## src/rtl/memoria_pkg.sv

```systemverilog
// Shared definitions for memoria_param: FSM state encoding, default parameters and
// the address-width helper used by the register bank.
package memoria_pkg;

    typedef enum logic [1:0] {
        IDLE = 2'd0,
        BUSY = 2'd1,
        DONE = 2'd2
    } state_t;

    localparam int          DEF_DATA_W   = 4;
    localparam int          DEF_ADDR_W   = 3;
    localparam int          DEF_DEPTH    = 7;
    localparam int          DEF_LATENCY  = 2;
    localparam logic [31:0] DEF_INIT_VAL = 32'hA;

    // A one-word bank still needs a 1-bit address port.
    function automatic int addr_bits(input int depth);
        return (depth > 1) ? $clog2(depth) : 1;
    endfunction

endpackage

```

## src/rtl/banco_registros.sv

```systemverilog
// Register bank: DEPTH words of DATA_W bits, all reloaded with INIT_VAL on reset,
// one synchronous write port and one combinational read port.
module banco_registros
    import memoria_pkg::*;
#(
    parameter int          DATA_W   = DEF_DATA_W,
    parameter int          DEPTH    = DEF_DEPTH,
    parameter logic [31:0] INIT_VAL = DEF_INIT_VAL,
    parameter int          AW       = addr_bits(DEPTH)
) (
    input  logic              clock,
    input  logic              reset_n,
    input  logic              we,
    input  logic [AW-1:0]     addr,
    input  logic [DATA_W-1:0] wdata,
    output logic [DATA_W-1:0] rdata
);

    localparam logic [DATA_W-1:0] INIT_W = INIT_VAL[DATA_W-1:0];

    logic [DATA_W-1:0] mem [DEPTH];

    always_ff @(posedge clock) begin
        if (!reset_n) begin
            for (int i = 0; i < DEPTH; i++) begin
                mem[i] <= INIT_W;
            end
        end else if (we) begin
            mem[addr] <= wdata;
        end
    end

    // Callers only use rdata for addresses below DEPTH.
    assign rdata = mem[addr];

endmodule

```

## src/rtl/memoria_param.sv

```systemverilog
// Latency-configurable word memory: request captured in IDLE, access after LATENCY
// edges, one-cycle confirma pulse. Define MEMORIA_STATS_EN for read/write counters.
module memoria_param
    import memoria_pkg::*;
#(
    parameter int          DATA_W   = DEF_DATA_W,
    parameter int          ADDR_W   = DEF_ADDR_W,
    parameter int          DEPTH    = DEF_DEPTH,
    parameter int          LATENCY  = DEF_LATENCY,
    parameter logic [31:0] INIT_VAL = DEF_INIT_VAL
) (
    input  logic              clock,
    input  logic              reset_n,
    input  logic              req,
    input  logic              writeback,
    input  logic [ADDR_W-1:0] tag,
    input  logic [DATA_W-1:0] entrada,
    output logic [DATA_W-1:0] saida,
    output logic              confirma,
    output logic              erro_tag,
    output logic              ocupado,
`ifdef MEMORIA_STATS_EN
    output logic [15:0]       n_leituras,
    output logic [15:0]       n_escritas,
`endif
    output state_t            fsm_state
);

    // Handshake: req is sampled only while IDLE; confirma is high for exactly the
    // DONE cycle, and ocupado is high in every state except IDLE.
    localparam int                CNT_W   = $clog2(LATENCY + 1);
    localparam int                BANK_AW = addr_bits(DEPTH);
    localparam logic [CNT_W-1:0]  LAT_M1  = CNT_W'(LATENCY - 1);
    localparam logic [ADDR_W:0]   DEPTH_L = (ADDR_W + 1)'(DEPTH);

    state_t             state_q, state_d;
    logic [CNT_W-1:0]   cnt_q, cnt_d;
    logic               capture, access;
    logic               wb_q;
    logic [ADDR_W-1:0]  tag_q;
    logic [DATA_W-1:0]  data_q;
    logic               tag_ok;
    logic [DATA_W-1:0]  rdata;

    assign tag_ok = {1'b0, tag_q} < DEPTH_L;

    always_ff @(posedge clock) begin
        if (!reset_n) begin
            state_q <= IDLE;
            cnt_q   <= '0;
            wb_q    <= 1'b0;
            tag_q   <= '0;
            data_q  <= '0;
            saida   <= '0;
        end else begin
            state_q <= state_d;
            cnt_q   <= cnt_d;
            if (capture) begin
                wb_q   <= writeback;
                tag_q  <= tag;
                data_q <= entrada;
            end
            if (access && !wb_q && tag_ok) begin
                saida <= rdata;
            end
        end
    end

    always_comb begin
        state_d = state_q;
        cnt_d   = cnt_q;
        capture = 1'b0;
        access  = 1'b0;
        case (state_q)
            IDLE: begin
                if (req) begin
                    state_d = BUSY;
                    cnt_d   = LAT_M1;
                    capture = 1'b1;
                end
            end
            BUSY: begin
                if (cnt_q == '0) begin
                    access  = 1'b1;
                    state_d = DONE;
                end else begin
                    cnt_d = cnt_q - CNT_W'(1);
                end
            end
            DONE:    state_d = IDLE;
            default: state_d = IDLE;
        endcase
    end

    banco_registros #(
        .DATA_W   (DATA_W),
        .DEPTH    (DEPTH),
        .INIT_VAL (INIT_VAL),
        .AW       (BANK_AW)
    ) u_banco (
        .clock   (clock),
        .reset_n (reset_n),
        .we      (access && wb_q && tag_ok),
        .addr    (tag_q[BANK_AW-1:0]),
        .wdata   (data_q),
        .rdata   (rdata)
    );

    assign confirma  = (state_q == DONE);
    assign erro_tag  = (state_q == DONE) && !tag_ok;
    assign ocupado   = (state_q != IDLE);
    assign fsm_state = state_q;

`ifdef MEMORIA_STATS_EN
    always_ff @(posedge clock) begin
        if (!reset_n) begin
            n_leituras <= '0;
            n_escritas <= '0;
        end else if (state_q == DONE && tag_ok) begin
            if (!wb_q && n_leituras != 16'hFFFF) n_leituras <= n_leituras + 16'd1;
            if (wb_q && n_escritas != 16'hFFFF)  n_escritas <= n_escritas + 16'd1;
        end
    end
`endif

endmodule

```

## config.mk

```make
export PLATFORM = asap7
export DESIGN_NAME = memoria_param
export DESIGN_NICKNAME = d
export VERILOG_FILES = /design/src/rtl/memoria_pkg.sv /design/src/rtl/banco_registros.sv /design/src/rtl/memoria_param.sv
export SDC_FILE = /design/constraint.sdc
export NUM_CORES = 1
export LEC_CHECK = 0
export CORE_ASPECT_RATIO = 0.75
export CORE_MARGIN = 1.5
export CORE_UTILIZATION = 25
export CORNER = TC
export CTS_BUF_LIST = BUFx8_ASAP7_75t_R
export CTS_CLUSTER_DIAMETER = 25
export CTS_CLUSTER_SIZE = 12
export DETAILED_ROUTE_END_ITERATION = 8
export DONT_BUFFER_PORTS = 1
export MAX_ROUTING_LAYER = M5
export PLACE_DENSITY = 0.42
export SLEW_MARGIN = 0
export SYNTH_ARGS = -nofsm -noshare
export SYNTH_HDL_FRONTEND = slang
export SYNTH_HIERARCHICAL = 1
export SYNTH_MINIMUM_KEEP_SIZE = 0
export SYNTH_SLANG_ARGS = --single-unit
```

## constraint.sdc

```tcl
# times in ps, capacitances in fF
create_clock -name clock -period 448 [get_ports clock]
set_input_delay 89.6 -clock clock [delete_from_list [all_inputs] [get_ports clock]]
set_output_delay 89.6 -clock clock [all_outputs]
set_load 1 [all_outputs]
```

Word level (Yosys, flattened, before mapping)
Memory sizes are Yosys's and may differ from the RTL's. A register that Yosys moved wholly into a read port is not among the register bits.
Index checks and enable logic that the tools add are counted.
{"block": "totals", "reg_bits": 12, "ramBits": 28, "out_inout_bits": 9, "wordCells": 44, "memories": 1}
{"block": "classes", "n_addsub": 1, "magnitude_cmp": 1, "n_eq_ne": 5, "muxes": 16, "n_reduce_logical": 15}
{"memory": "u_banco.mem", "words": 7, "word_bits": 4, "read_ports": 1, "rd_clocked_by_memory_dff": 1, "write_ports": 7, "line_no": "banco_registros.sv:21", "text": "logic [DATA_W-1:0] mem [DEPTH];"}
{"cell": "two-way mux 1 bit", "n": 9}
{"cell": "one-hot mux 2 bit (2 select lines)", "n": 2}
{"cell": "two-way mux 2 bit", "n": 3}
{"cell": "inequality test 2 bit, second input constant", "n": 3}
{"cell": "logical AND 1 bit", "n": 5}
{"cell": "zero test 2 bit", "n": 2}
{"cell": "two-way mux 4 bit", "n": 1}
{"cell": "nonzero test 2 bit", "n": 2}
{"cell": "OR reduction 4 bit", "n": 1}
{"cell": "zero test 1 bit", "n": 3}
{"cell": "< comparator 3 bit, second input constant", "n": 1}
{"cell": "two-way mux 3 bit", "n": 1}
{"cell": "AND reduction 3 bit", "n": 1}
{"cell": "== test 2 x 1 -> 1 bit, second input constant", "n": 1}
{"cell": "== test 2 bit, second input constant", "n": 1}
{"cell": "AND reduction 2 bit", "n": 1}
{"cell": "subtractor 2 x 1 -> 2 bit, second input constant", "n": 1}

Logic depth before layout (Yosys ltp)
Gate-level depths: netlist of run 1.
{"block": "logic_depth", "word_depth": 10, "ltp_mapped": 8, "depth_no_buf": 7}

Modules after synthesis
Netlist of run 1, hierarchy kept.
{"mod": "banco_registros", "n_inst": 1, "cells_each": 192, "area_per_inst_um2": 24.480, "seq_area_each_um2": 9.331}
{"mod": "memoria_param", "n_inst": 1, "cells_each": 82, "area_per_inst_um2": 10.381, "seq_area_each_um2": 4.666}

Worst setup path before layout of run 1
No wires, ideal clock.
{"block": "synth_timing", "path_kind": "register to register", "startpoint": "register state_q[0], in the netlist fsm_state[0]", "endpoint": "memory u_banco/mem[6][1] (netlist name)", "setup_ps": 17.5, "t_arrival_ps": 313.3, "path_slack_ps": 117.2, "stages_incl_launch_ff": 9, "path_buffers": 1, "synth_period_minus_slack_ps": 330.8, "cell_sequence": "DFFHQNx1 INVx1 AND4x1 AND3x1 NAND2x2 OR4x1 BUFx6f NAND3x1 OA21x2"}
{"element": "from (decl)", "line_no": "memoria_param.sv:36", "text": "state_t state_q, state_d;"}
{"element": "from (signal assigned)", "line_no": "memoria_param.sv:56", "text": "state_q <= state_d;"}
{"element": "to (decl)", "line_no": "banco_registros.sv:21"}

==> results_dict.tcl, run 1 <==
set metrics [dict create \
    peakVddDrop_mv 1.41 \
    grtUsageTotal_pct 5.42 \
    outcome "finished, final reports clean" \
    grt_pass1_vias 2153 \
    rsz0062_at_grt "false" \
    fmax_mhz 2720 \
    r2r_start "fsm_state[0]$_SDFFE_PN0P_" \
    drt_iter0_drc 34 \
    num-fill-cells 629 \
    vias_per_cell 6.91 \
    route.antenna.remaining_nets 0 \
    finalSetupViolCount 0 \
    criticalPathCategory "reg2reg" \
    clock_path_buffers 2 \
    avgSynthCellArea_um2 0.127 \
    hold_depth 1 \
    netlist_area_um2 34.9 \
    crit_path_max_fanout 10 \
    cts_sinks 48 \
    dp_cells 336 \
    fin_cells 343 \
    first_pass_iters 4 \
    cts_root_buf "BUFx8" \
    post_cts_resized 0 \
    dr_total_vias 2369 \
    die_w_um 16.6 \
    area_delta_synth_final_pct 5.23 \
    rows 37 \
    h-tree-depth 2 \
    wl_per_cell_um 2.22 \
    die_area_um2 220 \
    port_buffers 0 \
    period_share_pct 81.9 \
    worst_r2r_path_depth 7 \
    cts_buffers 5 \
    power_density_mw_per_mm2 6730 \
    layout.area.seq_um2 14.0 \
    drive_above_1_share_pct 27.9 \
    grt_pass1_wl_mm 1.16 \
    worst_slew_pin_slew_ps 103 \
    r2r_end "u_banco/mem[6][1]$_SDFFE_PN1P_" \
    clk_pin_slew_ps 17 \
    period_minus_slack_ps 367 \
    postSynthCellCount 274 \
    max-cap-violations 0 \
    multi_input_area_um2 17.6 \
    yosys_warnings 33 \
    postCtsSetupBuffers 0 \
    min_path_type "in2reg" \
    min_to "cnt_q[0]$_SDFFE_PN0P_" \
    clock_skew_ps 2.54 \
    cts_tree "done" \
    dpl.hpwl_um 565 \
    drc 0 \
    routed_wl_um 760 \
    num_antenna_cells 0 \
    nets 280 \
    worstPathArrival_ps 405 \
    initial_core_util_pct 25.6 \
    reg2reg_slack_ps 81 \
    p_leak_nw 32.2 \
    cp-end-kind "register" \
    required_ps 486 \
    drv_slew 0 \
    die_h_um 13.2 \
    overflow 0 \
    core-area_um2 136 \
    yosysSeqAreaShare_pct 40.2 \
    finalHoldViolations 0 \
    clock_latency_ps 49 \
    grt_max_degree 40 \
    ios 20 \
    synth_seq_cells 48 \
    synth_nets 285 \
    min_from "reset_n" \
    postCtsHoldBufs 0 \
    synth_cell_types 29 \
    fin_tns_setup_ps 0 \
    gp_congestion 0.573 \
    startpoint_type "register" \
    slew_headroom_pct 67.7 \
]
==> power breakdown <==
group          internal, mW  switching (mW)  total (mW)
Clock                0.0392          0.0412      0.0804
Combinational        0.0135          0.0188      0.0323
Sequential            0.132         0.00254       0.134
==> flip-flops by register name, summed over array words and instances (netlist names) <==
name and flops:
cnt_q 2, tag_q 3, saida 4, wb_q 1, fsm_state 2, u_banco/mem 32, data_q 4
==> cell families after synthesis <==
logic type	share of synthesized area (%)
AO/OA/AOI/OAI	23.9
buffers and inverters	9.37
flip-flops	40.2
AND/OR/NAND/NOR	26.6
==> area by class of cell <==
cell class | count | share of cell area, %
clock buffer | 5 | 2.38
timing repair buffer | 3 | 0.715
inverter | 38 | 4.61
sequential | 48 | 38.2
clock inverter | 2 | 0.278
multi-input combinational | 173 | 48.0
tap | 74 | 5.88
==> metal layers <==
| layer | track usage (%) | wire length, um | vias up |
|---|---|---|---|
| M1 | - | - | 932 |
| M5 | 1.58 | 29 | 0 |
| M2 | 11.4 | 391 | 1313 |
| M4 | 1.30 | 47 | 20 |
| M6 | - | 0 | 0 |
| M7 | - | 0 | - |
| M3 | 6.37 | 291 | 104 |
==> placed cells by master, fill, tap and decap left out <==
master	netlist	layout
AND2x2	8	8
AND3x1	16	16
AND4x1	5	5
AND4x2	2	2
AO21x1	16	16
AO21x2	2	2
AOI21x1	7	7
AOI22x1	2	2
BUFx3	5	3
BUFx8	0	5
DFFHQNx1	48	48
INVx1	37	38
INVx2	0	1
INVx3	1	1
NAND2x1	31	31
NAND2x2	1	1
NAND3x1	4	4
NOR2x1	7	7
NOR3x1	1	1
OA211x2	30	30
OA21x2	14	14
OA31x2	1	1
OAI21x1	4	4
OR2x2	3	3
OR3x1	8	8
OR4x1	6	6
OR4x2	4	4
OR5x1	1	1
==> how the worst max path moves through the flow <==
stage,from,depth (start not counted),end,slack [ps]
2_1_floorplan,fsm_state[0]$_SDFFE_PN0P_,8,u_banco/mem[6][1]$_SDFFE_PN1P_,117
3_3_place_gp,fsm_state[0]$_SDFFE_PN0P_,7,u_banco/mem[6][3]$_SDFFE_PN1P_,89
3_5_place_dp,fsm_state[0]$_SDFFE_PN0P_,7,u_banco/mem[6][3]$_SDFFE_PN1P_,79
4_1_cts,fsm_state[0]$_SDFFE_PN0P_,7,u_banco/mem[6][1]$_SDFFE_PN1P_,82
5_1_grt,fsm_state[0]$_SDFFE_PN0P_,7,u_banco/mem[6][1]$_SDFFE_PN1P_,68
6_report,fsm_state[0]$_SDFFE_PN0P_,7,u_banco/mem[6][1]$_SDFFE_PN1P_,81
==> cells in the mapped netlist <==
library cell / n / area, um2
AND2x2: 8 / 0.700
AND3x1: 16 / 1.40
AND4x1: 5 / 0.510
AND4x2: 2 / 0.233
AO21x1: 16 / 1.40
AO21x2: 2 / 0.204
AOI21x1: 7 / 0.816
AOI22x1: 2 / 0.292
BUFx2: 4 / 0.292
BUFx3: 5 / 0.437
BUFx4f: 1 / 0.117
BUFx6f: 5 / 0.729
DFFHQNx1: 48 / 14.0
INVx1: 37 / 1.62
INVx3: 1 / 0.0729
NAND2x1: 31 / 2.71
NAND2x2: 1 / 0.146
NAND3x1: 4 / 0.642
NOR2x1: 7 / 0.612
NOR3x1: 1 / 0.160
OA211x2: 30 / 3.50
OA21x2: 14 / 1.43
OA31x2: 1 / 0.219
OAI21x1: 4 / 0.467
OR2x2: 3 / 0.262
OR3x1: 8 / 0.700
OR4x1: 6 / 0.612
OR4x2: 4 / 0.467
OR5x1: 1 / 0.117
==> metrics by stage <==
stage | instance area, um2 | total power, mW | setup slack (ps) | hold slack (ps) | util [%]
CTS | 36.7 | 0.248 | 82.4 | 40.5 | 27.0
finish | 36.7 | 0.247 | 80.9 | 41.6 | 27.0
global route | 36.7 | 0.254 | 67.5 | 39.2 | 27.0
floorplan | 34.9 | 0.170 | 117 | 55.3 | -
detailed placement | 35.7 | 0.171 | 79.5 | 56.9 | 26.3
global placement | 35.7 | 0.171 | 89.1 | 58.9 | 26.3
==> worst max-delay path, cell delays in order, from the launching register on <==
cell and delay [ps]:
DFFHQNx1 69, INVx1 39, AND4x1 41, AND3x1 52, NAND2x2 32, OR4x1 66
NAND3x1 29, OA21x2 25
Power figures use the tool's default switching activity.
==> inputs of run 2 (changes only) <==
- ABC_AREA: not set -> 1
- PLACE_DENSITY: 0.42 -> 0.43
- clock period: 448 -> 310 ps (I/O delays scaled with it)
==> results_dict.tcl, run 2 <==
set metrics [dict create \
    route.antenna.remaining_nets 0 \
    initial_core_util_pct 25.8 \
    worst_slew_pin_slew_ps 113 \
    die_w_um 17.5 \
    synth_fa_ha_area_share_pct 0 \
    vias_per_cell 6.23 \
    gp_congestion 0.574 \
    crit_path_max_fanout 8 \
    synth_xor_area_share_pct 0 \
    cts_sinks 48 \
    power_density_mw_per_mm2 9130 \
    multi_input_area_um2 22.0 \
    finalSetupViolCount 0 \
    p_leak_nw 36.3 \
    final_common_cell "DFFHQNx1" \
    core-area_um2 152 \
    synth_common_cells "48 x DFFHQNx1, 35 x INVx1, 30 x OAI21x1" \
    grt_pass1_vias 2214 \
    port_buffers 0 \
    postSynthCellCount 291 \
    netlist_area_um2 39.2 \
    synth_seq_cells 48 \
    synth_area_leader_cell "DFFHQNx1" \
    dpl.hpwl_um 569 \
    synth_cell_types 25 \
    cts_root_buf "BUFx8" \
    grtUsageTotal_pct 5.04 \
    min_to "cnt_q[0]$_SDFFE_PN0P_" \
    h-tree-depth 2 \
    fin_ws_ps 12.1 \
    fmax_mhz 3360 \
    max-cap-violations 0 \
    largest_register_ffs 32 \
    async_reset_ff_share_pct 0 \
    num_antenna_cells 0 \
    cts_buffers 5 \
    grt_pass1_wl_mm 1.19 \
    yosys-top-cells-area "DFFHQNx1 36%, OAI21x1 8.9%, AOI21x1 7.4%, AOI211x1 6.7%, NAND3x1 6.5%" \
    synth_comb_area_leader "compound AO/OA/AOI/OAI gates" \
    num-fill-cells 689 \
    synth_nets 302 \
    peakVddDrop_mv 2.45 \
    largest-register "u_banco/mem" \
    layout.area.seq_um2 14.0 \
    power.total_mw 0.396 \
    ios 20 \
    clock_latency_ps 50 \
    first_pass_iters 2 \
    routed_wl_um 749 \
    fin_tns_setup_ps 0 \
    die_area_um2 242 \
    rsz0062_at_grt "true" \
    synth-compound-area-share_pct 30.0 \
    clk_pin_slew_ps 19 \
    required_ps 355 \
    yosysSeqAreaShare_pct 35.7 \
    yosysMostFrequentCell "DFFHQNx1" \
    drive_above_1_share_pct 27.6 \
    period_minus_slack_ps 298 \
    rows 39 \
    pre_cts_ws_ps 0.745 \
    drv_slew 0 \
    overflow 0 \
    drt_iter0_drc 20 \
    finalHoldViolations 0 \
    worst_r2r_path_depth 11 \
    avgSynthCellArea_um2 0.135 \
    min_path_type "in2reg" \
    yosys_warnings 33 \
    drc 0 \
    hold_depth 1 \
    clock_path_buffers 2 \
    postCtsHoldBufs 0 \
    most-common-layout-cells "48 x DFFHQNx1, 35 x INVx1, 30 x OAI21x1" \
    synthSimpleGateAreaFrac_pct 25.9 \
    min_from "reset_n" \
    r2r_start "fsm_state[0]$_SDFFE_PN0P_" \
    worstPathArrival_ps 342 \
    wl_per_cell_um 1.96 \
    slew_headroom_pct 64.8 \
    startpoint_type "register" \
    criticalPathCategory "reg2reg" \
    reg_top3 "u_banco/mem: 32 flops, data_q: 4 flops, saida: 4 flops" \
    period_share_pct 96.1 \
    reg2reg_slack_ps 12 \
    cts_tree "done" \
    grt_max_degree 23 \
    synth_ff_type "DFFHQNx1" \
    outcome "finished, final reports clean" \
    area_delta_synth_final_pct 10.5 \
    die_h_um 13.8 \
    cp-end-kind "register" \
    clock_skew_ps 3.20 \
    synth_top_area_share_pct 35.7 \
    dr_total_vias 2379 \
    nets 314 \
    r2r_end "u_banco/mem[5][2]$_DFFE_PP_" \
]
run 2: cell type report:
class                           instances  area share (%)
Multi-Input combinational cell        185            50.8
Sequential cell                        48            32.3
Tap cell                               78            5.25
Inverter                               44            4.91
Timing Repair Buffer                   19            4.10
Clock buffer                            6            2.42
Clock inverter                          2           0.202
run 2: cell families (layout without fill, tap and decap cells):
logic type	after synthesis	count (layout)
flip-flops	48	48
AND/OR/NAND/NOR	88	88
buffers and inverters	58	71
AO/OA/AOI/OAI	97	97
run 2: through the flow:
stage / utilization, % / hold slack [ps] / instances / instance area [um2]
floorplan: - / 49.8 / 291 / 39.3
global placement: 27.5 / 52.1 / 370 / 41.8
detailed placement: 27.5 / 51.5 / 370 / 41.8
CTS: 28.3 / 12.5 / 378 / 42.9
global route: 28.6 / 10.3 / 382 / 43.4
finish: 28.6 / 12.6 / 382 / 43.4
run 2: critical path, cell delays in order, from the launching register on:
cell      delay [ps]
DFFHQNx1          59
INVx2             18
NAND2x2           18
NOR2x1            17
NAND2x2           19
NOR2x2            20
NAND2x2           35
AOI21x1           29
INVx4             16
NAND2x2           21
NAND2x1           23
OAI21x1           13
run 2: report_power, final:
group | internal, mW | leakage (nW) | switching [mW]
Clock | 0.0671 | 1.48 | 0.0611
Sequential | 0.191 | 10.5 | 0.00368
Combinational | 0.0249 | 24.4 | 0.0476
Total | 0.284 | 36.3 | 0.112
run 2: how the worst max path moves through the flow:
stage | from | to | slack [ps] | cells after the start
global placement | fsm_state[0]$_SDFFE_PN0P_ | u_banco/mem[5][3]$_DFFE_PP_ | 6 | 11
detailed placement | fsm_state[0]$_SDFFE_PN0P_ | u_banco/mem[5][3]$_DFFE_PP_ | 0.7 | 11
finish | fsm_state[0]$_SDFFE_PN0P_ | u_banco/mem[5][2]$_DFFE_PP_ | 12 | 11
CTS | fsm_state[0]$_SDFFE_PN0P_ | u_banco/mem[5][2]$_DFFE_PP_ | 2 | 11
floorplan | fsm_state[0]$_SDFFE_PN0P_ | u_banco/mem[5][0]$_DFFE_PP_ | -8 | 11
global route | fsm_state[0]$_SDFFE_PN0P_ | u_banco/mem[5][2]$_DFFE_PP_ | -3 | 11
run 2: repair_timing:
action | CTS | global route
endpoints found under the setup margin | 0 | 18
hold endpoints to repair | 0 | 0
setup buffers | 0 | 4
gates resized for setup | 0 | 2
run 2: layer usage:
metal / track usage [%] / up-vias / routed length (um)
M2: 10.6 / 1297 / 385
M6: - / 0 / 0
M3: 6.32 / 83 / 308
M4: 1.15 / 23 / 33
M7: - / - / 0
M5: 1.08 / 0 / 23
M1: - / 976 / -
==> inputs of run 3 (changes only) <==
- RECOVER_POWER: not set -> 50
==> results_dict.tcl, run 3 (synthesis results as in run 2) <==
set metrics [dict create \
    dpl.hpwl_um 569 \
    worst_slew_pin_slew_ps 113 \
    grt_pass1_wl_mm 1.19 \
    slew_headroom_pct 64.7 \
    fin_tns_setup_ps 0 \
    gp_congestion 0.574 \
    reg2reg_slack_ps 12 \
    min_from "reset_n" \
    routed_wl_um 754 \
    drt_iter0_drc 25 \
    p_clk_share_pct 32.5 \
    r2r_start "fsm_state[0]$_SDFFE_PN0P_" \
    ios 20 \
    h-tree-depth 2 \
    clock_path_buffers 2 \
    first_pass_iters 2 \
    nets 314 \
    reg_top3 "u_banco/mem: 32 flops, data_q: 4 flops, saida: 4 flops" \
    worstPathArrival_ps 342 \
    period_share_pct 96.0 \
    die_w_um 17.5 \
    grt_max_degree 23 \
    dpl_cell_area_um2 41.8 \
    area_delta_synth_final_pct 10.1 \
    wl_per_cell_um 1.97 \
    cts_root_buf "BUFx8" \
    crit_path_max_fanout 8 \
    startpoint "fsm_state[0]$_SDFFE_PN0P_" \
    cts_sinks 48 \
    p_sw_share_pct 28.3 \
    num-fill-cells 692 \
    outcome "finished, final reports clean" \
    cts_buffers 5 \
    comb_power_share_pct 18.1 \
    fmax_mhz 3360 \
    power.total_mw 0.395 \
    finalSetupViolCount 0 \
    intPower_mw 0.283 \
    fin_area_um2 43.2 \
    core-area_um2 152 \
    die_h_um 13.8 \
    peakVddDrop_mv 2.44 \
    drive_above_1_share_pct 26.3 \
    final_common_cell "DFFHQNx1" \
    vias_per_cell 6.22 \
    grtUsageTotal_pct 5.04 \
    drv_slew 0 \
    p_switching_mw 0.112 \
    cp-end-kind "register" \
    most-common-layout-cells "48 x DFFHQNx1, 37 x INVx1, 30 x OAI21x1" \
    port_buffers 0 \
    route.antenna.remaining_nets 0 \
    worst_r2r_path_depth 11 \
    hold_depth 1 \
    initial_core_util_pct 25.8 \
    required_ps 355 \
    p_seq_share_pct 49.4 \
    p_leak_nw 36.1 \
    cts_tree "done" \
    postCtsHoldBufs 0 \
    num_antenna_cells 0 \
    rsz0062_at_grt "true" \
    dr_total_vias 2376 \
    rows 39 \
    period_minus_slack_ps 298 \
    startpoint_type "register" \
    max-cap-violations 0 \
    die_area_um2 242 \
    power_density_mw_per_mm2 9150 \
    drc 0 \
    finalHoldViolations 0 \
    clock_skew_ps 3.18 \
    largest-register "u_banco/mem" \
    min_path_type "in2reg" \
    grt_pass1_vias 2214 \
    r2r_end "u_banco/mem[5][2]$_DFFE_PP_" \
    criticalPathCategory "reg2reg" \
    min_to "cnt_q[0]$_SDFFE_PN0P_" \
    largest_register_ffs 32 \
    overflow 0 \
    clock_latency_ps 50 \
    hold_slack_ps 12.6 \
    clk_pin_slew_ps 19 \
]
[run 3: cell types whose count changed in the layout (fill, tap and decap cells not counted)]
cell     change
NOR2x1       +1
NAND2x1      +1
NAND2x2      -1
INVx2        -2
NOR2x2       -1
INVx1        +2
[run 3: area by class of cell]
class	instances	area, um2	share of cell area [%]
multi-input combinational	185	21.9	50.7
timing repair buffer	19	1.78	4.12
clock inverter	2	0.0875	0.202
inverter	44	2.10	4.86
sequential	48	14.0	32.4
clock buffer	6	1.05	2.43
tap	78	2.27	5.26
[run 3: worst max-delay path, stage by stage, from the launching register on]
cell and delay (ps):
DFFHQNx1 59, INVx2 18, NAND2x2 18, NOR2x1 17, NAND2x2 19, NOR2x2 20
NAND2x2 35, AOI21x1 29, INVx4 16, NAND2x2 21, NAND2x1 23, OAI21x1 13
[run 3: layer usage]
metal	GRT usage [%]	part of all wire [%]	wire length (um)
M2	10.6	51	387
M3	6.32	41	310
M4	1.15	4.4	33
M5	1.08	3.1	23
M6	-	0	0
M7	-	0	0
[run 3: metrics by stage]
| step | setup slack, ps | util [%] | instances |
|---|---|---|---|
| finish | 12.4 | 28.5 | 382 |
| global placement | 5.77 | 27.5 | 370 |
| global route | -2.90 | 28.5 | 382 |
| CTS | 2.21 | 28.3 | 378 |
| detailed placement | 0.745 | 27.5 | 370 |
| floorplan | -8.44 | - | 291 |
[run 3: power by group through the flow]
stage                     sequential (mW)  combinational (mW)  clock, mW
after global routing                0.195              0.0760      0.137
final                               0.195              0.0717      0.128
after global placement              0.202              0.0722          0
after floorplan                     0.202              0.0642          0
after detailed placement            0.202              0.0719          0
after CTS                           0.195              0.0720      0.132
[run 3: how the worst max path moves through the flow]
stage | to | slack, ps | depth (start not counted)
6_report | u_banco/mem[5][2]$_DFFE_PP_ | 12 | 11
5_1_grt | u_banco/mem[5][2]$_DFFE_PP_ | -3 | 11
4_1_cts | u_banco/mem[5][2]$_DFFE_PP_ | 2 | 11
3_5_place_dp | u_banco/mem[5][3]$_DFFE_PP_ | 0.7 | 11
3_3_place_gp | u_banco/mem[5][3]$_DFFE_PP_ | 6 | 11
2_1_floorplan | u_banco/mem[5][0]$_DFFE_PP_ | -8 | 11
[run 3: timing repair]
action,4_1_cts,5_1_grt
endpoints found under the setup margin,0,18
setup buffers,0,4
gates resized for setup,0,2
